`config.mk`:
```
export PLATFORM = ihp-sg13g2
export DESIGN_NAME = ahbl_sram64_ctrl
export DESIGN_NICKNAME = d
export VERILOG_FILES = /design/src/rtl/ahbl_pkg.sv /design/src/rtl/ahbl_wbuf.sv /design/src/rtl/ahbl_sram64_ctrl.sv
export SDC_FILE = /design/constraint.sdc
export NUM_CORES = 1
export LEC_CHECK = 0
export BUFFER_PORTS_ARGS = -buffer_cell sg13g2_buf_1
export CELL_PAD_IN_SITES_DETAIL_PLACEMENT = 2
export CELL_PAD_IN_SITES_GLOBAL_PLACEMENT = 2
export CORE_MARGIN = 20
export CORE_UTILIZATION = 30
export DETAILED_ROUTE_END_ITERATION = 7
export PLACE_DENSITY_LB_ADDON = 0.1
export SLEW_MARGIN = 10
export SYNTH_ARGS = -nofsm -noshare
export SYNTH_HDL_FRONTEND = slang
export SYNTH_HIERARCHICAL = 1
export SYNTH_SLANG_ARGS = --single-unit
```
`constraint.sdc`:
```
create_clock -name HCLK -period 2.2 [get_ports HCLK]
set_input_delay 0.66 -clock HCLK [delete_from_list [all_inputs] [get_ports HCLK]]
set_output_delay 0.66 -clock HCLK [all_outputs]
set_load 0.1 [all_outputs]
```
`src/rtl/ahbl_pkg.sv`:
```
// Shared AHB-Lite encodings, data-phase state and byte-lane helpers.
// Imported by the SRAM controller and its write buffer.
package ahbl_pkg;

  localparam logic [1:0] HTRANS_IDLE   = 2'b00;
  localparam logic [1:0] HTRANS_BUSY   = 2'b01;
  localparam logic [1:0] HTRANS_NONSEQ = 2'b10;
  localparam logic [1:0] HTRANS_SEQ    = 2'b11;

  localparam logic [2:0] HSIZE_BYTE  = 3'd0;
  localparam logic [2:0] HSIZE_HALF  = 3'd1;
  localparam logic [2:0] HSIZE_WORD  = 3'd2;
  localparam logic [2:0] HSIZE_DWORD = 3'd3;

  localparam logic HRESP_OKAY  = 1'b0;
  localparam logic HRESP_ERROR = 1'b1;

  typedef enum logic [2:0] {
    ST_IDLE,
    ST_RD,
    ST_WR,
    ST_ERR1,
    ST_ERR2
  } dp_state_t;

  function automatic logic [7:0] strb_gen(
    input logic [2:0] size,
    input logic [2:0] a
  );
    logic [7:0] s;
    unique case (size)
      HSIZE_BYTE:  s = 8'h01 << a;
      HSIZE_HALF:  s = 8'h03 << {a[2:1], 1'b0};
      HSIZE_WORD:  s = 8'h0F << {a[2], 2'b00};
      HSIZE_DWORD: s = 8'hFF;
      default:     s = 8'h00;
    endcase
    return s;
  endfunction

  // Oversized transfers count as misaligned.
  function automatic logic size_err(
    input logic [2:0] size,
    input logic [2:0] a
  );
    logic e;
    unique case (size)
      HSIZE_BYTE:  e = 1'b0;
      HSIZE_HALF:  e = a[0];
      HSIZE_WORD:  e = |a[1:0];
      HSIZE_DWORD: e = |a;
      default:     e = 1'b1;
    endcase
    return e;
  endfunction

endpackage

```
`src/rtl/ahbl_wbuf.sv`:
```
// One-entry posted write buffer with per-byte read forwarding.
// Ports: load/drain controls, load payload, read address, SRAM data in, entry and forwarded data out.
module ahbl_wbuf
  import ahbl_pkg::*;
#(
  parameter int AW = 10
) (
  input  logic          clk,
  input  logic          rst_n,
  input  logic          load,
  input  logic          drain,
  input  logic [AW-1:0] ld_addr,
  input  logic [7:0]    ld_strb,
  input  logic [63:0]   ld_data,
  input  logic [AW-1:0] rd_addr,
  input  logic [63:0]   sram_rdata,
  output logic          valid,
  output logic [AW-1:0] addr,
  output logic [7:0]    strb,
  output logic [63:0]   data,
  output logic [63:0]   rdata
);

  logic hit;

  // A load in a drain cycle replaces the entry being written out.
  always_ff @(posedge clk or negedge rst_n) begin
    if (!rst_n) begin
      valid <= 1'b0;
      addr  <= '0;
      strb  <= '0;
      data  <= '0;
    end else if (load) begin
      valid <= 1'b1;
      addr  <= ld_addr;
      strb  <= ld_strb;
      data  <= ld_data;
    end else if (drain) begin
      valid <= 1'b0;
    end
  end

  assign hit = valid && (addr == rd_addr);

  always_comb begin
    rdata = sram_rdata;
    for (int k = 0; k < 8; k++) begin
      if (hit && strb[k]) begin
        rdata[8*k +: 8] = data[8*k +: 8];
      end
    end
  end

endmodule

```
`src/rtl/ahbl_sram64_ctrl.sv`:
```
// AHB-Lite slave for a 1024x64 single-port sync SRAM; zero-wait reads, posted writes.
// Ports: AHB-Lite slave (H*) and SRAM macro pins (SRAM*), single clock, async active-low reset.
module ahbl_sram64_ctrl
  import ahbl_pkg::*;
#(
  parameter int AW = 10
) (
  input  logic          HCLK,
  input  logic          HRESETn,
  input  logic          HSEL,
  input  logic [31:0]   HADDR,
  input  logic [1:0]    HTRANS,
  input  logic          HWRITE,
  input  logic [2:0]    HSIZE,
  input  logic [63:0]   HWDATA,
  input  logic          HREADY,
  output logic          HREADYOUT,
  output logic          HRESP,
  output logic [63:0]   HRDATA,
  input  logic [63:0]   SRAMRDATA,
  output logic [AW-1:0] SRAMADDR,
  output logic [7:0]    SRAMWEN,
  output logic [63:0]   SRAMWDATA,
  output logic          SRAMCS0
);

  dp_state_t     state;
  dp_state_t     state_nxt;
  logic          acc;
  logic          bad;
  logic          rd_acc;
  logic          wr_acc;
  logic          err_acc;
  logic          rd_req;
  logic          conflict;
  logic [AW-1:0] ap_addr;
  logic [AW-1:0] dp_addr;
  logic [7:0]    dp_strb;
  logic          wb_valid;
  logic [AW-1:0] wb_addr;
  logic [7:0]    wb_strb;
  logic [63:0]   wb_data;
  logic [63:0]   fwd_data;
  logic          wb_load;
  logic          wb_drain;
  logic          unused_ok;

  assign ap_addr = HADDR[AW+2:3];
  assign acc     = HSEL && HREADY &&
                   (HTRANS == HTRANS_NONSEQ || HTRANS == HTRANS_SEQ);
  assign bad     = size_err(HSIZE, HADDR[2:0]);
  assign rd_acc  = acc && !bad && !HWRITE;
  assign wr_acc  = acc && !bad && HWRITE;
  assign err_acc = acc && bad;

  // HREADY is left out so the stall does not feed back on itself.
  assign rd_req   = HSEL && HTRANS[1] && !HWRITE;
  assign conflict = (state == ST_WR) && wb_valid && rd_req;

  assign unused_ok = ^{HADDR[31:AW+3]};

  always_ff @(posedge HCLK or negedge HRESETn) begin
    if (!HRESETn) begin
      state <= ST_IDLE;
    end else begin
      state <= state_nxt;
    end
  end

  always_comb begin
    state_nxt = state;
    if (state == ST_ERR1) begin
      state_nxt = ST_ERR2;
    end else if (HREADY) begin
      unique case (1'b1)
        rd_acc:  state_nxt = ST_RD;
        wr_acc:  state_nxt = ST_WR;
        err_acc: state_nxt = ST_ERR1;
        default: state_nxt = ST_IDLE;
      endcase
    end
  end

  always_ff @(posedge HCLK or negedge HRESETn) begin
    if (!HRESETn) begin
      dp_addr <= '0;
      dp_strb <= '0;
    end else if (acc) begin
      dp_addr <= ap_addr;
      dp_strb <= strb_gen(HSIZE, HADDR[2:0]);
    end
  end

  always_comb begin
    HREADYOUT = 1'b1;
    HRESP     = HRESP_OKAY;
    unique case (state)
      ST_ERR1: begin
        HREADYOUT = 1'b0;
        HRESP     = HRESP_ERROR;
      end
      ST_ERR2: HRESP = HRESP_ERROR;
      ST_WR:   HREADYOUT = !conflict;
      default: ;
    endcase
  end

  assign wb_load  = (state == ST_WR) && HREADYOUT;
  assign wb_drain = wb_valid && !rd_acc;

  ahbl_wbuf #(
    .AW(AW)
  ) u_wbuf (
    .clk        (HCLK),
    .rst_n      (HRESETn),
    .load       (wb_load),
    .drain      (wb_drain),
    .ld_addr    (dp_addr),
    .ld_strb    (dp_strb),
    .ld_data    (HWDATA),
    .rd_addr    (dp_addr),
    .sram_rdata (SRAMRDATA),
    .valid      (wb_valid),
    .addr       (wb_addr),
    .strb       (wb_strb),
    .data       (wb_data),
    .rdata      (fwd_data)
  );

  // Reads own the port in their address phase; the buffer drains otherwise.
  always_comb begin
    SRAMCS0   = 1'b0;
    SRAMWEN   = 8'h00;
    SRAMADDR  = wb_addr;
    SRAMWDATA = wb_data;
    if (rd_acc) begin
      SRAMCS0  = 1'b1;
      SRAMADDR = ap_addr;
    end else if (wb_valid) begin
      SRAMCS0 = 1'b1;
      SRAMWEN = wb_strb;
    end
  end

  assign HRDATA = (state == ST_RD) ? fwd_data : 64'h0;

endmodule

```
`ihp-sg13g2_excerpts/config.mk`:
```
# Some lines of ihp-sg13g2/config.mk
# A value set with ?= is a default, which the design's own settings replace.
export DONT_USE_CELLS += \
sg13g2_lgcp_1 \
sg13g2_sighold \
sg13g2_slgcp_1 \
sg13g2_dfrbp_2
export IO_PLACER_V ?= Metal2
export IO_PLACER_H ?= Metal3
export CORE_MARGIN ?= 17.5
export PLACE_DENSITY ?= 0.65
export MIN_ROUTING_LAYER    ?= Metal2
export MAX_ROUTING_LAYER    ?= Metal5
```
`ihp-sg13g2_excerpts/tech.lef`:
```
# Some lines of ihp-sg13g2/lef/sg13g2_tech.lef
LAYER Metal1
  TYPE ROUTING ;
  DIRECTION HORIZONTAL ;
  PITCH 0.42 ;
  WIDTH 0.16 ;
END Metal1
LAYER Metal2
  TYPE ROUTING ;
  DIRECTION VERTICAL ;
  PITCH 0.48 ;
  WIDTH 0.20 ;
END Metal2
LAYER Metal3
  TYPE ROUTING ;
  DIRECTION HORIZONTAL ;
  PITCH 0.42 ;
  WIDTH 0.20 ;
END Metal3
LAYER Metal4
  TYPE ROUTING ;
  DIRECTION VERTICAL ;
  PITCH 0.48 ;
  WIDTH 0.20 ;
END Metal4
LAYER Metal5
  TYPE ROUTING ;
  DIRECTION HORIZONTAL ;
  PITCH 0.42 ;
  WIDTH 0.20 ;
END Metal5
# Some lines of ihp-sg13g2/lef/sg13g2_stdcell.lef
SITE CoreSite
  CLASS CORE ;
  SIZE 0.48 BY 3.78 ;
END CoreSite
```
`ihp-sg13g2_excerpts/setRC.tcl`:
```
# Some lines of ihp-sg13g2/setRC.tcl
# kohm/um and pF/um, for estimates until the routed wires are extracted.
set_layer_rc -layer Metal2 -resistance 2.53519E-03 -capacitance 1.69121E-04
set_layer_rc -layer Metal3 -resistance 1.54329E-03 -capacitance 1.82832E-04
set_layer_rc -layer Metal4 -resistance 6.31424E-04 -capacitance 1.66454E-04
set_layer_rc -layer Metal5 -resistance 6.84051E-04 -capacitance 8.57431E-05
set_wire_rc -signal -resistance 2.07259E-03 -capacitance 1.73072E-04
set_wire_rc -clock -resistance 2.48603E-03 -capacitance 1.44812E-04
```
`ihp-sg13g2_excerpts/cells.lib`:
```
/* An excerpt, not the whole library; the values are those that the flow read. It holds, for a
   selection of cell families, the type with the most instances after synthesis of run 1. It also
   covers part of the worst setup path after synthesis of run 1. Delay tables are given for some
   arcs of that path, cut to the rows and columns near its slews and loads. Where several tables fit
   an arc's edges, the slowest sets its delay; tables that set no delay on this path are left out.
   Everything else is left out. */
/* ihp-sg13g2/lib/sg13g2_stdcell_typ_1p20V_25C.lib */
library (sg13g2_stdcell_typ_1p20V_25C) {
  delay_model : table_lookup;
  capacitive_load_unit (1,pf);
  leakage_power_unit : "1pW";
  time_unit : "1ns";
  voltage_unit : "1V";
  input_threshold_pct_fall : 50;
  input_threshold_pct_rise : 50;
  nom_temperature : 25;
  nom_voltage : 1.2;
  output_threshold_pct_fall : 50;
  output_threshold_pct_rise : 50;
  slew_lower_threshold_pct_fall : 20;
  slew_lower_threshold_pct_rise : 20;
  slew_upper_threshold_pct_fall : 80;
  slew_upper_threshold_pct_rise : 80;
  operating_conditions (sg13g2_stdcell_typ_1p20V_25C) {
    process : 1;
    temperature : 25;
    voltage : 1.2;
  }
  lu_table_template (TIMING_DELAY_7x7ds1) {
    variable_1 : input_net_transition;
    variable_2 : total_output_net_capacitance;
  }
  cell (sg13g2_a221oi_1) {
    area : 14.5152;
    pin (Y) {
      direction : "output";
      function : "!((A1*A2)+(B1*B2)+C1)";
      max_capacitance : 0.3;
      timing () {
        related_pin : "A2";
        timing_sense : negative_unate;
        timing_type : combinational;
        when : "(A1 * B1 * !B2 * !C1)";
        cell_rise (TIMING_DELAY_7x7ds1) {
          index_1 ("0.0186, 0.0966");
          index_2 ("0.001, 0.0234, 0.039");
          values ( \
            "0.118621, 0.318279, 0.455509", \
            "0.148888, 0.349803, 0.48724" \
          );
        }
      }
    }
    pin (A1) {
      direction : "input";
      capacitance : 0.00296655;
      rise_capacitance : 0.00294125;
      fall_capacitance : 0.00299185;
    }
    pin (A2) {
      direction : "input";
      capacitance : 0.00300247;
      rise_capacitance : 0.00305076;
      fall_capacitance : 0.00295419;
    }
    pin (B1) {
      direction : "input";
      capacitance : 0.00292453;
      rise_capacitance : 0.00291621;
      fall_capacitance : 0.00293285;
    }
    pin (B2) {
      direction : "input";
      capacitance : 0.00302059;
      rise_capacitance : 0.00308525;
      fall_capacitance : 0.00295594;
    }
    pin (C1) {
      direction : "input";
      capacitance : 0.0028559;
      rise_capacitance : 0.00293337;
      fall_capacitance : 0.00277843;
    }
  }
  cell (sg13g2_and2_1) {
    area : 9.072;
    cell_leakage_power : 137.61;
    pin (X) {
      direction : "output";
      function : "(A*B)";
      max_capacitance : 0.3;
    }
    pin (A) {
      direction : "input";
      capacitance : 0.00254256;
      rise_capacitance : 0.00254437;
      fall_capacitance : 0.00254074;
    }
    pin (B) {
      direction : "input";
      capacitance : 0.00253612;
      rise_capacitance : 0.0025895;
      fall_capacitance : 0.00248274;
    }
  }
  cell (sg13g2_buf_8) {
    area : 23.5872;
    pin (X) {
      direction : "output";
      function : "A";
      max_capacitance : 2.4;
      timing () {
        related_pin : "A";
        timing_sense : positive_unate;
        timing_type : combinational;
        cell_fall (TIMING_DELAY_7x7ds1) {
          index_1 ("0.0186, 0.0966");
          index_2 ("0.001, 0.1872, 0.312");
          values ( \
            "0.0630408, 0.128584, 0.164302", \
            "0.100198, 0.166951, 0.202729" \
          );
        }
      }
    }
    pin (A) {
      direction : "input";
      capacitance : 0.00856578;
      rise_capacitance : 0.00870885;
      fall_capacitance : 0.00842272;
    }
  }
  cell (sg13g2_dfrbpq_1) {
    area : 48.9888;
    cell_leakage_power : 510.516;
    pin (Q) {
      direction : "output";
      function : "IQ";
      max_capacitance : 0.3;
    }
    pin (CLK) {
      direction : "input";
      capacitance : 0.00276968;
      rise_capacitance : 0.00296935;
      fall_capacitance : 0.00253673;
    }
    pin (D) {
      direction : "input";
      capacitance : 0.00141962;
      rise_capacitance : 0.00140953;
      fall_capacitance : 0.00142972;
    }
    pin (RESET_B) {
      direction : "input";
      capacitance : 0.00508666;
      rise_capacitance : 0.00509659;
      fall_capacitance : 0.00507838;
    }
    ff (IQ,IQN) {
      clear : "RESET_B'";
      clocked_on : "CLK";
      next_state : "D";
    }
  }
  cell (sg13g2_mux2_1) {
    area : 18.144;
    cell_leakage_power : 246.339;
    pin (X) {
      direction : "output";
      function : "(!S*A0)+(S*A1)";
      max_capacitance : 0.3;
      timing () {
        related_pin : "S";
        timing_sense : negative_unate;
        timing_type : combinational;
        when : "(A0 * !A1)";
        cell_rise (TIMING_DELAY_7x7ds1) {
          index_1 ("0.0186, 0.0966, 0.174");
          index_2 ("0.039, 0.0648, 0.108");
          values ( \
            "0.228487, 0.300162, 0.420002", \
            "0.261906, 0.333675, 0.453421", \
            "0.282511, 0.354227, 0.473924" \
          );
        }
      }
    }
    pin (A0) {
      direction : "input";
      capacitance : 0.00278055;
      rise_capacitance : 0.00282301;
      fall_capacitance : 0.00273808;
    }
    pin (A1) {
      direction : "input";
      capacitance : 0.00288461;
      rise_capacitance : 0.0029269;
      fall_capacitance : 0.00284232;
    }
    pin (S) {
      direction : "input";
      capacitance : 0.00505031;
      rise_capacitance : 0.00509659;
      fall_capacitance : 0.00500403;
    }
  }
  cell (sg13g2_nand2_2) {
    area : 10.8864;
    pin (Y) {
      direction : "output";
      function : "!(A*B)";
      max_capacitance : 0.6;
      timing () {
        related_pin : "B";
        timing_sense : negative_unate;
        timing_type : combinational;
        cell_fall (TIMING_DELAY_7x7ds1) {
          index_1 ("0.174, 0.3294");
          index_2 ("0.001, 0.0468");
          values ( \
            "0.0707263, 0.201703", \
            "0.0874377, 0.253501" \
          );
        }
      }
    }
    pin (A) {
      direction : "input";
      capacitance : 0.00559162;
      rise_capacitance : 0.00568422;
      fall_capacitance : 0.00549903;
    }
    pin (B) {
      direction : "input";
      capacitance : 0.00571313;
      rise_capacitance : 0.00595231;
      fall_capacitance : 0.00547395;
    }
  }
}
```
* After elaboration in Yosys (flattened, before gate mapping)
Cells that the tools add are included.
** Word-level totals
- Latch bits :: 0
- Bits in registers :: 104
- Memory bits (writable) :: 0
- Memories :: 0
- Output and inout bits :: 149
- ROM bits :: 0
** Cells by class
- Bitwise operators :: 0
- Shifts and indexed selects :: 3
- $add $sub $neg :: 0
- $lt $le $gt $ge :: 0
- Multiply operators :: 0
- Reductions and logical operators :: 32
- Multiplexer cells :: 23
- Divide/modulo/power cells :: 0
- Eq/ne operators :: 10
** Operators by type and width (count)
- $mux 8 :: 10
- $mux 64 :: 1
- $pmux 8 s4 :: 1
- $logic_and 1x1->1 :: 21
- $eq 3x2->1 const B :: 4
- $eq 10x10->1 :: 1
- $mux 10 :: 1
- $shl 1x3->8 const A :: 1
- $shl 2x3->8 const A :: 1
- $shl 4x3->8 const A :: 1
- $eq 3x1->1 const B :: 2
- $mux 3 :: 2
- $pmux 2 s3 :: 1
- $mux 1 :: 5
- $eq 2x2->1 const B :: 2
- $logic_not 1->1 :: 4
- $pmux 1 s4 :: 1
- $reduce_bool 2->1 :: 2
- $reduce_or 2->1 :: 2
- $eq 3x3->1 const B :: 1
- $logic_not 3->1 :: 1
- $reduce_or 3->1 :: 1
- $pmux 1 s2 :: 1
- $logic_or 1x1->1 :: 1

* Longest topological paths before layout
Gate-level depths: netlist of run 1.
- Depth after elaboration :: 9
- Depth in mapped cells :: 7
- Gate-level depth less buffers :: 5

* Hierarchy
Netlist of run 1, hierarchy kept.
** Modules (own cells, without submodules)
- ahbl_wbuf :: area each 7270.3 um^2, cells each 273, times used 1
- ahbl_sram64_ctrl :: area each 2703.4 um^2, cells each 188, times used 1

* Worst setup path after synthesis of run 1
Ideal clock, no wire load.
- Path type :: input port to output port
- From :: input HSIZE[1]
- To :: output SRAMADDR[0]
- Required time :: 1540 ps
- Buffers on the path :: 1
- Stages :: 5
- Path slack :: -118 ps
- Data arrival time :: 1658 ps
- Cell sequence :: a21o_1 -> a221oi_1 -> nand2_2 -> buf_8 -> mux2_1
** Between the ends
- Longest elaborated chain between the ends :: 6
** Ends and longest elaborated chain
- start, declared :: RTL line ahbl_sram64_ctrl.sv:14 : input logic [2:0] HSIZE,
- $eq 3x2->1, or another cell as far along :: RTL line ahbl_pkg.sv:47 : unique case (size)
- $pmux 1 s4 (*) :: RTL line ahbl_pkg.sv:47
- $logic_not 1->1 (*) :: RTL line ahbl_sram64_ctrl.sv:52 : assign rd_acc = acc && !bad && !HWRITE;
- $logic_and 1x1->1 (*) (2 in series) :: RTL line ahbl_sram64_ctrl.sv:52
- $mux 10 (*) :: RTL line ahbl_sram64_ctrl.sv:136 : if (rd_acc) begin
- end, declared :: RTL line ahbl_sram64_ctrl.sv:21 : output logic [AW-1:0] SRAMADDR,
Mark *: on every way between the ends. The rest lies on a longest branch, timed or not.

* Worst setup path in the final report of run 1
- From :: input HSIZE[1]
- To :: register state[0]
** Between the ends
- Longest elaborated chain between the ends :: 8
** Ends and longest elaborated chain
- $eq 3x2->1, or another cell as far along :: RTL line ahbl_pkg.sv:47
- $pmux 1 s4 (*) :: RTL line ahbl_pkg.sv:47
- $logic_not 1->1 :: RTL line ahbl_sram64_ctrl.sv:52, ahbl_sram64_ctrl.sv:53
- $logic_and 1x1->1 :: RTL line ahbl_sram64_ctrl.sv:52, ahbl_sram64_ctrl.sv:53
- $logic_and 1x1->1, on equally long branches :: RTL line ahbl_sram64_ctrl.sv:53, ahbl_sram64_ctrl.sv:52
- $pmux 2 s3 (*) :: RTL line ahbl_sram64_ctrl.sv:75 : unique case (1'b1)
- $mux 3 (*) :: RTL line ahbl_sram64_ctrl.sv:74 : end else if (HREADY) begin
- $mux 3 (*) :: RTL line ahbl_sram64_ctrl.sv:72 : if (state == ST_ERR1) begin
- end signal, assigned :: RTL line ahbl_sram64_ctrl.sv:66 : state <= state_nxt;
- end, declared :: RTL line ahbl_sram64_ctrl.sv:27 : dp_state_t state;
Mark *: on every way between the ends. The rest lies on a longest branch, timed or not. The select of a mux whose other input is x is not followed.
A chain may end at the register's enable or synchronous reset.

* Cells and area after synthesis of run 1, for the excerpt's cell types
** Instances and area
- mux2_1 :: count 165, area 2993.8 um^2
- dfrbpq_1 :: count 104, area 5094.8 um^2
- and2_1 :: count 75, area 680.4 um^2
- buf_8 :: count 2, area 47.2 um^2
- a221oi_1 :: count 2, area 29.0 um^2
- nand2_2 :: count 1, area 10.9 um^2
- other types (21) :: count 112, area 1117.6 um^2
- total :: count 461, area 9973.7 um^2

* Cell delays on the worst setup path before layout of run 1
Ideal clock, no wire load.
** Launch
- Path type :: input port to output port
- Input arrival :: 0.6600 ns
** Arcs
- a21o_1 :: timing arc A2 to X, transitions fall to fall, slew at the input 0.0000 ns, load 0.0059 pF, cell delay 0.1072 ns
- a221oi_1 :: timing arc A2 to Y, transitions fall to rise, slew at the input 0.0358 ns, load 0.0156 pF, cell delay 0.2561 ns
- nand2_2 :: timing arc B to Y, transitions rise to fall, slew at the input 0.2616 ns, load 0.0134 pF, cell delay 0.1210 ns
- buf_8 :: timing arc A to X, transitions fall to fall, slew at the input 0.0794 ns, load 0.0479 pF, cell delay 0.1087 ns
- mux2_1 :: timing arc S to X, transitions fall to rise, slew at the input 0.0351 ns, load 0.1000 pF, cell delay 0.4049 ns
** End of the path
- Data arrival time :: 1.6579 ns
- Required time :: 1.5400 ns
- Path slack :: -0.1179 ns

==> results.ini, run 1 <==
[run_status]
result_of_the_run=finished, violations left
violated_checks=fanout limit, setup timing

[route]
dr_total_vias=4852
antenna_violation_net_count_after_detailed_routing=0
route.final.wire_length_um=32080
dr.first_iter.drc_count=144
drt-vias-per-instance=5.545
wl_per_cell_um=36.67
detailedRoute.firstPassIterationCount=4
drcViolationCount=0

[cts]
later_pin_clock_latency_in_the_skew_report_ns=0.30
cts_buffer_depth=2
hold_bufs_inserted_after_cts=0
root_buffer=buf_8
clk_pin_slew_ns=0.03
cts.htree.levels=4
tritoncts.num_buffers=17
clock_sink_count=104
clock_tree_from_tritoncts=done

[die]
number_of_tap_cells_inserted=0
core.rowCount=47
initial_core_util_pct=30.86
core_area_mm2=0.03232
dieArea_mm2=0.04943
die-width_um=222.3
die_y_um=222.3
io_count=319

[sta]
final.period_utilization_pct=108.8
rsz_0062_raised_after_global_routing=true
finalSetupViolCount=76
setup_slack_ns=-0.1942
final-hold-violation-count=0
setup_total_negative_slack_ns=-2.367
worst_slew_pin_slew_ns=0.4653
worst_slew_margin_rel_pct=81.44
finalWorstPathRequiredPeriod_ns=2.394
timing_max_transition_violations_final=0
max_clock_freq_mhz=417.7
clock_skew_ns=0.002373
number_of_max_fanout_violations_in_the_final_report=1

[power]
power.leakage_uw=1.188
vdd_ir_drop_max_v=0.04099
logic_pwr_share_pct=42.4
p_seq_share_pct=39.8
power_density_over_the_cells_mw_per_mm2=603.8
p_switching_uw=3647
post-layout-total-power_uw=9345
power_switching_share_pct=39.03
clock_power_share_pct=17.8
cell_internal_pwr_uw=5696

[placement]
cell_count_after_placement=814
final_hpwl_dp_um=26860
io_buffers=298
detailedPlace.worstSlack_ns=-0.1222
routabilityCongestion=0.5637

[synth]
synth_seq_cells=104
synthMostInstantiatedCell=mux2_1
synth.area.mux_share_pct=30.22
yosysTopAreaCellShare_pct=51.08
syn-num-nets=631
netlist-cell-type-count=27
netlist_instances=461
ys_seq_area_share_pct=51.08
postSynthAreaPerCell_um2=21.64
synth_comb_area_leader=multiplexers
synthDominantAreaCellType=dfrbpq_1
ys_dominant_reg_cell=dfrbpq_1
netlist_area_mm2=0.009974
yosys.area_share.simple_pct=12.17
yosysWarningCount=4
synth_compound_area_share_pct=2.546
synth_xor_xnor_area_share_pct=1.310
netlist_top_cells_count=mux2_1 (165), dfrbpq_1 (104), and2_1 (75)
synth.area.top_cells=dfrbpq_1 (51%), mux2_1 (30%), and2_1 (6.8%)

[global_routing]
gr-usage-all-layers_pct=8.265
grt_remaining_overflow=0
first_global_vias=5453
initial_antenna_violation_count=0
pin_count_of_the_biggest_net_entering_global_routing=17
grt_pass1_wl_um=44980

[final_layout]
number_of_nets_in_the_layout=1039
final_cell_count_no_fill=875
proportion_of_layout_cells_with_a_drive_suffix_above_1_pct=20.69
area_growth_syn_to_layout_pct=55.18
num_antenna_cells=0
final_core_util_pct=47.89
filler_cell_count=1985

[critical_path]
timing.critical_path.mode_cell=buf_1
cpPeakStageDelay_ns=0.14
slowest_stage=a221oi_1
timing.critical_path.required_ns=2.37
worstSetupStartpointType=input pin
path_class=in2reg
arrival_ns=2.56
critical_path.n_buffers_inverters=21
endpoint_kind=flip-flop
critical_path.max_fanout=2
worst_path_dominant_cell_family=buffers and inverters

[run]
cap_violations=0

[hold_path]
worstHoldPathType=reg2reg

per-stage QoR:
| step | hold slack (ns) | area, µm² |
|---|---|---|
| floorplan | 0.2623 | 9994 |
| detailed placement | 0.2851 | 13990 |
| finish | 0.2909 | 15480 |
| global route | 0.3152 | 15480 |
| global placement | 0.2783 | 13990 |
| CTS | 0.2933 | 15110 |
power by group through the flow:
stage / sequential (µW) / clock (µW) / combinational [µW]
floorplan: 5040 / 0 / 1380
global placement: 3710 / 0 / 3760
detailed placement: 3750 / 0 / 3800
CTS: 3730 / 1710 / 3890
global route: 3790 / 1770 / 4120
finish: 3720 / 1660 / 3960
cell usage in the layout, fill, tap and decap left out, types with 3 or more instances in the layout:
master    netlist  final
dfrbpq_1      104     88
a21o_1          5      5
mux2_1        165    156
nor4_2          8      8
inv_1          12     20
buf_16          0     23
and2_2          0     10
buf_8           2     95
buf_1          18    296
nand2_1         9      8
dfrbpq_2        0     16
nand3_1        15     15
a21oi_1         3      3
buf_2           1     10
and2_1         75     65
nand2b_1        7      6
o21ai_1        12     12
buf_4           1      4
mux2_2          1     10
xnor2_1         9      9
cells by family (layout without fill, tap and decap cells):
logic type / Yosys count / after routing
mux: 166 / 166
simple gates: 124 / 124
flops: 104 / 104
buf+inv: 34 / 448
compound gates: 24 / 24
xor+xnor: 9 / 9
flip-flops by register name (all words and copies together) (netlist names):
signal	cells
u_wbuf/data	64
dp_strb	8
u_wbuf/strb	8
dp_addr	10
u_wbuf/valid	1
state	3
u_wbuf/addr	10
worst min-delay path, cell delays in order, from the launching register on:
cell,delay (ns)
dfrbpq_1,0.18
nand2_1,0.04
o21ai_1,0.04
what timing repair did:
item,in CTS,in global routing
gates resized for setup,39,27
pin swaps,12,17
endpoints found under the setup margin,82,83
setup buffers,5,31
path summary, 6_finish.rpt:
kind | slack, ns | cells past startpoint | endpoint | from
min in group asynchronous | 0.72 | 1 | u_wbuf/data[58]$_DFFE_PN0P_ | HRESETn
max in group asynchronous | 0.91 | 4 | u_wbuf/data[39]$_DFFE_PN0P_ | HRESETn
worst max-delay path | -0.19 | 25 | state[0]$_DFFE_PN0P_ | HSIZE[1]
worst max register to register | 0.77 | 5 | u_wbuf/addr[0]$_DFFE_PN0P_ | state[1]$_DFFE_PN0P_
worst min register to register | 0.29 | 2 | dp_strb[2]$_DFFE_PN0P_ | dp_strb[2]$_DFFE_PN0P_
worst min-delay path | 0.29 | 2 | dp_strb[2]$_DFFE_PN0P_ | dp_strb[2]$_DFFE_PN0P_
area by class of cell:
class                           instances  area (µm²)  share of cell area [%]
Clock buffer                           17       749.3                   4.842
Inverter                               12       65.32                  0.4220
Multi-Input combinational cell        323        4663                   30.13
Sequential cell                       104        5124                   33.11
Clock inverter                          8       43.55                  0.2814
Timing Repair Buffer                  411        4832                   31.22
per-layer routing:
metal	global-route usage, %	vias up	routed length (µm)
Metal5	0	-	0
Metal4	0	0	320
Metal3	13.32	41	14330
Metal2	20.50	2286	17440
Metal1	-	2525	-
No activity file was read; power rests on OpenSTA's default activity.
==> inputs of run 2 (changes only) <==
--- a/config.mk
+++ b/config.mk
@@ -8,7 +8,6 @@
 export BUFFER_PORTS_ARGS = -buffer_cell sg13g2_buf_1
 export CELL_PAD_IN_SITES_DETAIL_PLACEMENT = 2
 export CELL_PAD_IN_SITES_GLOBAL_PLACEMENT = 2
-export CORE_MARGIN = 20
 export CORE_UTILIZATION = 30
 export DETAILED_ROUTE_END_ITERATION = 7
 export PLACE_DENSITY_LB_ADDON = 0.1
==> run 2 against run 1 <==
The run still ends with fanout limit, setup timing unresolved. First-iteration DRC count increased by 42%. Sequential share of layout area up 0.54 points. Highest routed layer unchanged. Largest power group unchanged. Utilization decreased by 0.77 points.
==> results.ini, run 2 (synthesis results as in run 1) <==
[run_status]
result_of_the_run=finished, violations left
violated_checks=fanout limit, setup timing

[sta]
final.period_utilization_pct=103.1  ; -5.7 points
worst_hold_slack_ns=0.2907  ; -0.0001670 ns
number_of_max_fanout_violations_in_the_final_report=1  ; unchanged
worst_slew_margin_rel_pct=81.83  ; +0.39 points
finalWorstPathRequiredPeriod_ns=2.268  ; -0.1262 ns
clock_skew_ns=0.003478  ; +0.001105 ns
worst_slew_pin_slew_ns=0.4555  ; -0.009798 ns
final-hold-violation-count=0  ; unchanged
setup_slack_ns=-0.06795  ; +0.1262 ns
timing_max_transition_violations_final=0  ; unchanged
rsz_0062_raised_after_global_routing=true
max_clock_freq_mhz=440.9  ; +5.6%
finalSetupViolCount=72  ; -5.3%

[power]
vdd_ir_drop_max_v=0.009493  ; -77%
power.leakage_uw=1.193  ; +0.41%
post-layout-total-power_uw=9257  ; -0.94%
power_density_over_the_cells_mw_per_mm2=608.0  ; +0.69%

[critical_path]
timing.critical_path.required_ns=1.54  ; -0.83 ns
critical_path.max_fanout=7  ; +5
path_class=in2out
reg2reg_setup_slack_ns=0.88  ; +0.11 ns
reg2reg_from=state[1]$_DFFE_PN0P_
worstSetupStartpointType=input pin
arrival_ns=1.61  ; -0.95 ns
length_in_cells_of_the_worst_reg_to_reg_path=5  ; unchanged
r2r-end=u_wbuf/data[9]$_DFFE_PN0P_
endpoint_kind=primary output

[global_routing]
grt_remaining_overflow=0  ; unchanged
pin_count_of_the_biggest_net_entering_global_routing=17  ; unchanged
gr-usage-all-layers_pct=8.664  ; +0.40 points
initial_antenna_violation_count=0  ; unchanged
first_global_vias=5417  ; -0.66%
grt_pass1_wl_um=45290  ; +0.69%

[hold_path]
worstHoldPathType=reg2reg
whs_path_depth=2  ; unchanged
min_from=dp_strb[3]$_DFFE_PN0P_
worst_hold_path.endpoint=dp_strb[3]$_DFFE_PN0P_

[route]
drcViolationCount=0  ; unchanged
dr_total_vias=4784  ; -1.4%
wl_metal3_um=14220  ; -0.77%
antenna_violation_net_count_after_detailed_routing=0  ; unchanged
wl_metal4_um=39  ; -88%
detailedRoute.firstPassIterationCount=4  ; unchanged
drt-vias-per-instance=5.569  ; +0.44%
route.final.wire_length_um=30870  ; -3.8%
wl_per_cell_um=35.94  ; -2.0%
drt-metal2-wl_um=16620  ; -4.7%
dr.first_iter.drc_count=205  ; +42%

[cts]
clock_sink_count=104  ; unchanged
clock_tree_from_tritoncts=done
root_buffer=buf_8
cts.htree.levels=4  ; unchanged
hold_bufs_inserted_after_cts=0  ; unchanged
tritoncts.num_buffers=17  ; unchanged
later_pin_clock_latency_in_the_skew_report_ns=0.30  ; about the same
clk_pin_slew_ns=0.03  ; about the same
cts_buffer_depth=2  ; unchanged

[die]
die-width_um=217.3  ; -2.2%
core.rowCount=47  ; unchanged
initial_core_util_pct=30.86  ; unchanged
die_y_um=217.3  ; -2.2%
number_of_tap_cells_inserted=0  ; unchanged
dieArea_mm2=0.04723  ; -4.4%
io_count=319  ; unchanged
core_area_mm2=0.03232  ; unchanged

[final_layout]
layout.cells.most_common_list=buf_1 (280), mux2_1 (156), buf_8 (97)
num_antenna_cells=0  ; unchanged
final_core_util_pct=47.11  ; -0.77 points
proportion_of_layout_cells_with_a_drive_suffix_above_1_pct=20.49  ; -0.20 points
final_cell_count_no_fill=859  ; -1.8%
number_of_nets_in_the_layout=1023  ; -1.5%
top_register=u_wbuf/data
area_growth_syn_to_layout_pct=52.66
filler_cell_count=2017  ; +1.6%
layout.cells.most_common=buf_1
largest_reg_flops=64  ; unchanged
largest_registers=u_wbuf/data: 64 flops, dp_addr: 10 flops, u_wbuf/addr: 10 flops
fin_area_mm2=0.01523  ; -1.6%

[placement]
io_buffers=298  ; unchanged
final_hpwl_dp_um=25900  ; -3.6%
cell_count_after_placement=813  ; -0.12%
routabilityCongestion=0.6001  ; +6.5%
placement.cell_area_mm2=0.01394  ; -0.31%

[run]
cap_violations=0  ; unchanged

[run 2: cell types whose count changed in the layout (fill, tap and decap cells not counted), moves of 2 or more]
cell	previous run	this run
buf_16	23	19
and2_1	65	68
and2_2	10	7
buf_2	10	12
buf_1	296	280
buf_8	95	97
[run 2: metal layers]
layer   track usage [%]  share of wire (%)  vias up
Metal2            21.10                 54     2272
Metal3            14.27                 46       17
Metal1                -                  -     2495
Metal5                0                  0        -
Metal4                0               0.13        0
[run 2: worst max-delay path by stage]
stage / start / end / slack (ns) / cells after the start
3_3_place_gp: HSIZE[1] / SRAMWEN[2] / -0.04 / 8
5_1_grt: dp_addr[1]$_DFFE_PN0P_ / HRDATA[28] / -0.19 / 8
6_report: HSIZE[1] / SRAMWEN[5] / -0.07 / 8
3_5_place_dp: HSIZE[1] / SRAMWEN[5] / -0.08 / 8
4_1_cts: u_wbuf/addr[0]$_DFFE_PN0P_ / HRDATA[33] / -0.09 / 8
2_1_floorplan: HSIZE[1] / SRAMADDR[0] / 0.01 / 5
[run 2: timing repair]
action / CTS / global route
setup endpoints to repair: 81 / 83
cloned: 0 / 0
setup buffers: 12 / 9
gates resized for setup: 35 / 21
pin swaps: 13 / 7
[run 2: power by group]
part | internal [µW] | total [µW] | switching (µW)
logic | 1140 | 3870 | 2730
clock network | 1100 | 1670 | 569
registers | 3400 | 3720 | 326
total | 5630 | 9260 | 3620
[run 2: cell type report]
type                       count  area (µm²)  share of cell area (%)
timing repair buffer         395        4600                   30.21
clock inverter                 8       43.55                  0.2860
inverter                      12       65.32                  0.4290
multi-input combinational    323        4645                   30.51
sequential                   104        5124                   33.65
clock buffer                  17       749.3                   4.921
[run 2: critical path, stage by stage]
cell and delay, ns:
buf_16 0.06, a21o_1 0.12, a221oi_1 0.21, buf_2 0.15
a21oi_2 0.09, buf_8 0.10, and2_1 0.10, buf_8 0.11
[run 2: per-stage QoR]
step	setup slack, ns	TNS, ns
final	-0.06795	-1.838
after global routing	-0.1858	-12.00
after CTS	-0.09421	-5.357
after detailed placement	-0.07522	-0.8525
after global placement	-0.04197	-0.4141
after floorplan	0.01001	0
==> inputs of run 3 (changes only) <==
--- a/config.mk
+++ b/config.mk
@@ -5,10 +5,11 @@
 export SDC_FILE = /design/constraint.sdc
 export NUM_CORES = 1
 export LEC_CHECK = 0
+export ABC_AREA = 1
 export BUFFER_PORTS_ARGS = -buffer_cell sg13g2_buf_1
 export CELL_PAD_IN_SITES_DETAIL_PLACEMENT = 2
 export CELL_PAD_IN_SITES_GLOBAL_PLACEMENT = 2
-export CORE_UTILIZATION = 30
+export CORE_UTILIZATION = 31
 export DETAILED_ROUTE_END_ITERATION = 7
 export PLACE_DENSITY_LB_ADDON = 0.1
 export SLEW_MARGIN = 10
==> run 3 against run 2 <==
The flow still finishes with violations (fanout limit, setup timing). Utilization is 1.1 points lower. Synthesized cell count is 51% higher. Sequential share of layout area decreased by 4.0 points.
==> results.ini, run 3 <==
[hold_path]
whs_path_depth=2  ; unchanged
worstHoldPathType=reg2reg
min_from=dp_strb[0]$_DFFE_PN0P_
worst_hold_path.endpoint=dp_strb[0]$_DFFE_PN0P_

[sta]
setup_slack_ns=-0.1142  ; -0.04629 ns
max_clock_freq_mhz=432.1  ; -2.0%
clock_skew_ns=0.002269  ; -0.001209 ns
final-hold-violation-count=0  ; unchanged
number_of_max_fanout_violations_in_the_final_report=1  ; unchanged
final.period_utilization_pct=105.2  ; +2.1 points
rsz_0062_raised_after_global_routing=true
finalSetupViolCount=64  ; -11%
setup_total_negative_slack_ns=-4.906  ; -3.068 ns
finalWorstPathRequiredPeriod_ns=2.314  ; +0.04629 ns
worst_slew_pin_slew_ns=0.4739  ; +0.01844 ns
timing_max_transition_violations_final=0  ; unchanged
worst_slew_margin_rel_pct=81.10  ; -0.74 points
worst_hold_slack_ns=0.2950  ; +0.004261 ns

[synth]
netlist_area_mm2=0.01177  ; +18%
synth_seq_cells=104  ; unchanged
synth.area.top_cells=dfrbpq_1 (43%), mux2_1 (13%), nand2_1 (10%)
synthMostInstantiatedCell=nand2_1
ys_seq_area_share_pct=43.28  ; -7.8 points
postSynthAreaPerCell_um2=16.91  ; -22%
netlist_instances=696  ; +51%
synthDominantAreaCellType=dfrbpq_1
syn-num-nets=866  ; +37%
yosysWarningCount=4  ; unchanged
netlist-cell-type-count=29  ; +7.4%
yosysTopAreaCellShare_pct=43.28  ; -7.8 points
netlist_top_cells_count=nand2_1 (168), dfrbpq_1 (104), mux2_1 (85)
ys_dominant_reg_cell=dfrbpq_1

[power]
vdd_ir_drop_max_v=0.01070  ; +13%
power_density_over_the_cells_mw_per_mm2=558.8  ; -8.1%
power.leakage_uw=1.392  ; +17%

[placement]
final_hpwl_dp_um=29180  ; +13%
detailedPlace.worstSlack_ns=-0.09369  ; -0.01847 ns
io_buffers=298  ; unchanged
routabilityCongestion=0.5850  ; -2.5%
placement.cell_area_mm2=0.01525  ; +9.4%

[run]
cap_violations=0  ; unchanged

[critical_path]
critical_path.max_fanout=7  ; unchanged
length_in_cells_of_the_worst_reg_to_reg_path=7  ; +2
reg2reg_from=state[1]$_DFFE_PN0P_
r2r-end=u_wbuf/data[8]$_DFFE_PN0P_
worstSetupStartpointType=flip-flop
arrival_ns=1.65  ; +0.04 ns
timing.critical_path.required_ns=1.54  ; about the same
endpoint_kind=primary output
reg2reg_setup_slack_ns=0.66  ; -0.22 ns
path_class=reg2out

[route]
drcViolationCount=0  ; unchanged
dr.first_iter.drc_count=264  ; +29%
route.final.wire_length_um=35590  ; +15%
detailedRoute.firstPassIterationCount=4  ; unchanged
wl_per_cell_um=32.12  ; -11%
drt-vias-per-instance=5.506  ; -1.1%
wl_metal4_um=210  ; +440%
antenna_violation_net_count_after_detailed_routing=0  ; unchanged
drt-metal2-wl_um=17910  ; +7.8%
wl_metal3_um=17470  ; +23%
dr_total_vias=6101  ; +28%

[cts]
root_buffer=buf_8
cts_buffer_depth=2  ; unchanged
hold_bufs_inserted_after_cts=0  ; unchanged
clock_tree_from_tritoncts=done
later_pin_clock_latency_in_the_skew_report_ns=0.30  ; about the same
clock_sink_count=104  ; unchanged
clk_pin_slew_ns=0.03  ; about the same
tritoncts.num_buffers=17  ; unchanged
cts.htree.levels=4  ; unchanged

[die]
core.rowCount=51  ; +8.5%
core_area_mm2=0.03748  ; +16%
die-width_um=229.9  ; +5.8%
dieArea_mm2=0.05284  ; +12%
die_y_um=229.9  ; +5.8%
number_of_tap_cells_inserted=0  ; unchanged
io_count=319  ; unchanged
initial_core_util_pct=31.41  ; +0.55 points

[global_routing]
pin_count_of_the_biggest_net_entering_global_routing=17  ; unchanged
grt_pass1_wl_um=52410  ; +16%
grt_remaining_overflow=0  ; unchanged
first_global_vias=6953  ; +28%
initial_antenna_violation_count=0  ; unchanged
gr-usage-all-layers_pct=8.800  ; +0.14 points

[final_layout]
layout.cells.most_common=buf_1
layout.cells.most_common_list=buf_1 (296), nand2_2 (104), buf_8 (102)
largest_reg_flops=64  ; unchanged
top_register=u_wbuf/data
number_of_nets_in_the_layout=1272  ; +24%
proportion_of_layout_cells_with_a_drive_suffix_above_1_pct=34.57  ; +14 points
area_growth_syn_to_layout_pct=46.50
fin_area_mm2=0.01725  ; +13%
largest_registers=u_wbuf/data: 64 flops, dp_addr: 10 flops, u_wbuf/addr: 10 flops
num_antenna_cells=0  ; unchanged

[run_status]
violated_checks=fanout limit, setup timing
result_of_the_run=finished, violations left

run 3: cell types whose count changed in the layout (fill, tap and decap cells not counted), sizes merged, moves of 47 or more:
cell   before  now
and2       75    1
mux2      166   85
buf       412  459
nand4       2   74
nor2b       1   74
nand2      10  185
run 3: power by group:
group	switching, µW	internal, µW	total [µW]
clock network	582	1100	1680
logic	2940	1260	4200
registers	382	3370	3750
total	3900	5730	9640
run 3: timing repair:
item                       CTS  global route
resized for setup          156            71
pin swaps                   22            32
setup endpoints to repair   82            83
setup buffers               13             9
run 3: layout make-up:
cell class | instances | area [µm²]
fill | 2458 | 20230
multi-input combinational | 500 | 5793
timing repair buffer | 442 | 5289
sequential | 104 | 5120
clock buffer | 17 | 749.3
inverter | 37 | 250.4
clock inverter | 8 | 43.55
run 3: how the worst max path moves through the flow:
stage / cells after the start / start / slack (ns) / endpoint
2_1_floorplan: 9 / HSIZE[2] / -0.26 / SRAMWEN[0]
3_3_place_gp: 13 / HSIZE[2] / -0.06 / SRAMWEN[4]
3_5_place_dp: 13 / HSIZE[2] / -0.09 / SRAMWEN[4]
4_1_cts: 13 / dp_addr[2]$_DFFE_PN0P_ / -0.15 / HRDATA[3]
5_1_grt: 11 / dp_addr[2]$_DFFE_PN0P_ / -0.27 / HRDATA[24]
6_report: 12 / u_wbuf/addr[9]$_DFFE_PN0P_ / -0.11 / HRDATA[51]
run 3: critical path, cell delays in order, from the launching register on:
cell and delay (ns):
dfrbpq_2 0.21, inv_4 0.03, a21oi_2 0.07, nand3_1 0.13
nor2_2 0.16, buf_8 0.13, buf_16 0.08, buf_16 0.07
buf_16 0.06, nand4_1 0.10, nand2_2 0.05, nor2b_2 0.12
buf_8 0.13
run 3: per-layer routing:
layer   global-route usage (%)  part of all wire, %  vias up
Metal1                       -                    -     3240
Metal4                       0                 0.59        0
Metal3                   15.38                   49       46
Metal5                       0                    0        -
Metal2                   20.23                   50     2815
run 3: kinds of logic (layout without fill, tap and decap cells):
kind of cell	after synthesis	count (layout)	share of synthesized area (%)
muxes	85	85	13.10
and+or+nand+nor	390	390	29.05
DFF	104	104	43.28
AOI/OAI and AO/OA	22	22	1.817
buffers and inverters	92	504	12.38
xor gates and xnor gates	3	3	0.3699
run 3: stage by stage:
step	total power, µW	instances	util, %
after floorplan	6926	696	-
after global placement	7779	1064	40.69
after detailed placement	7820	1064	40.69
after CTS	9671	1099	44.75
after global routing	10010	1108	46.02
final	9637	1108	46.02
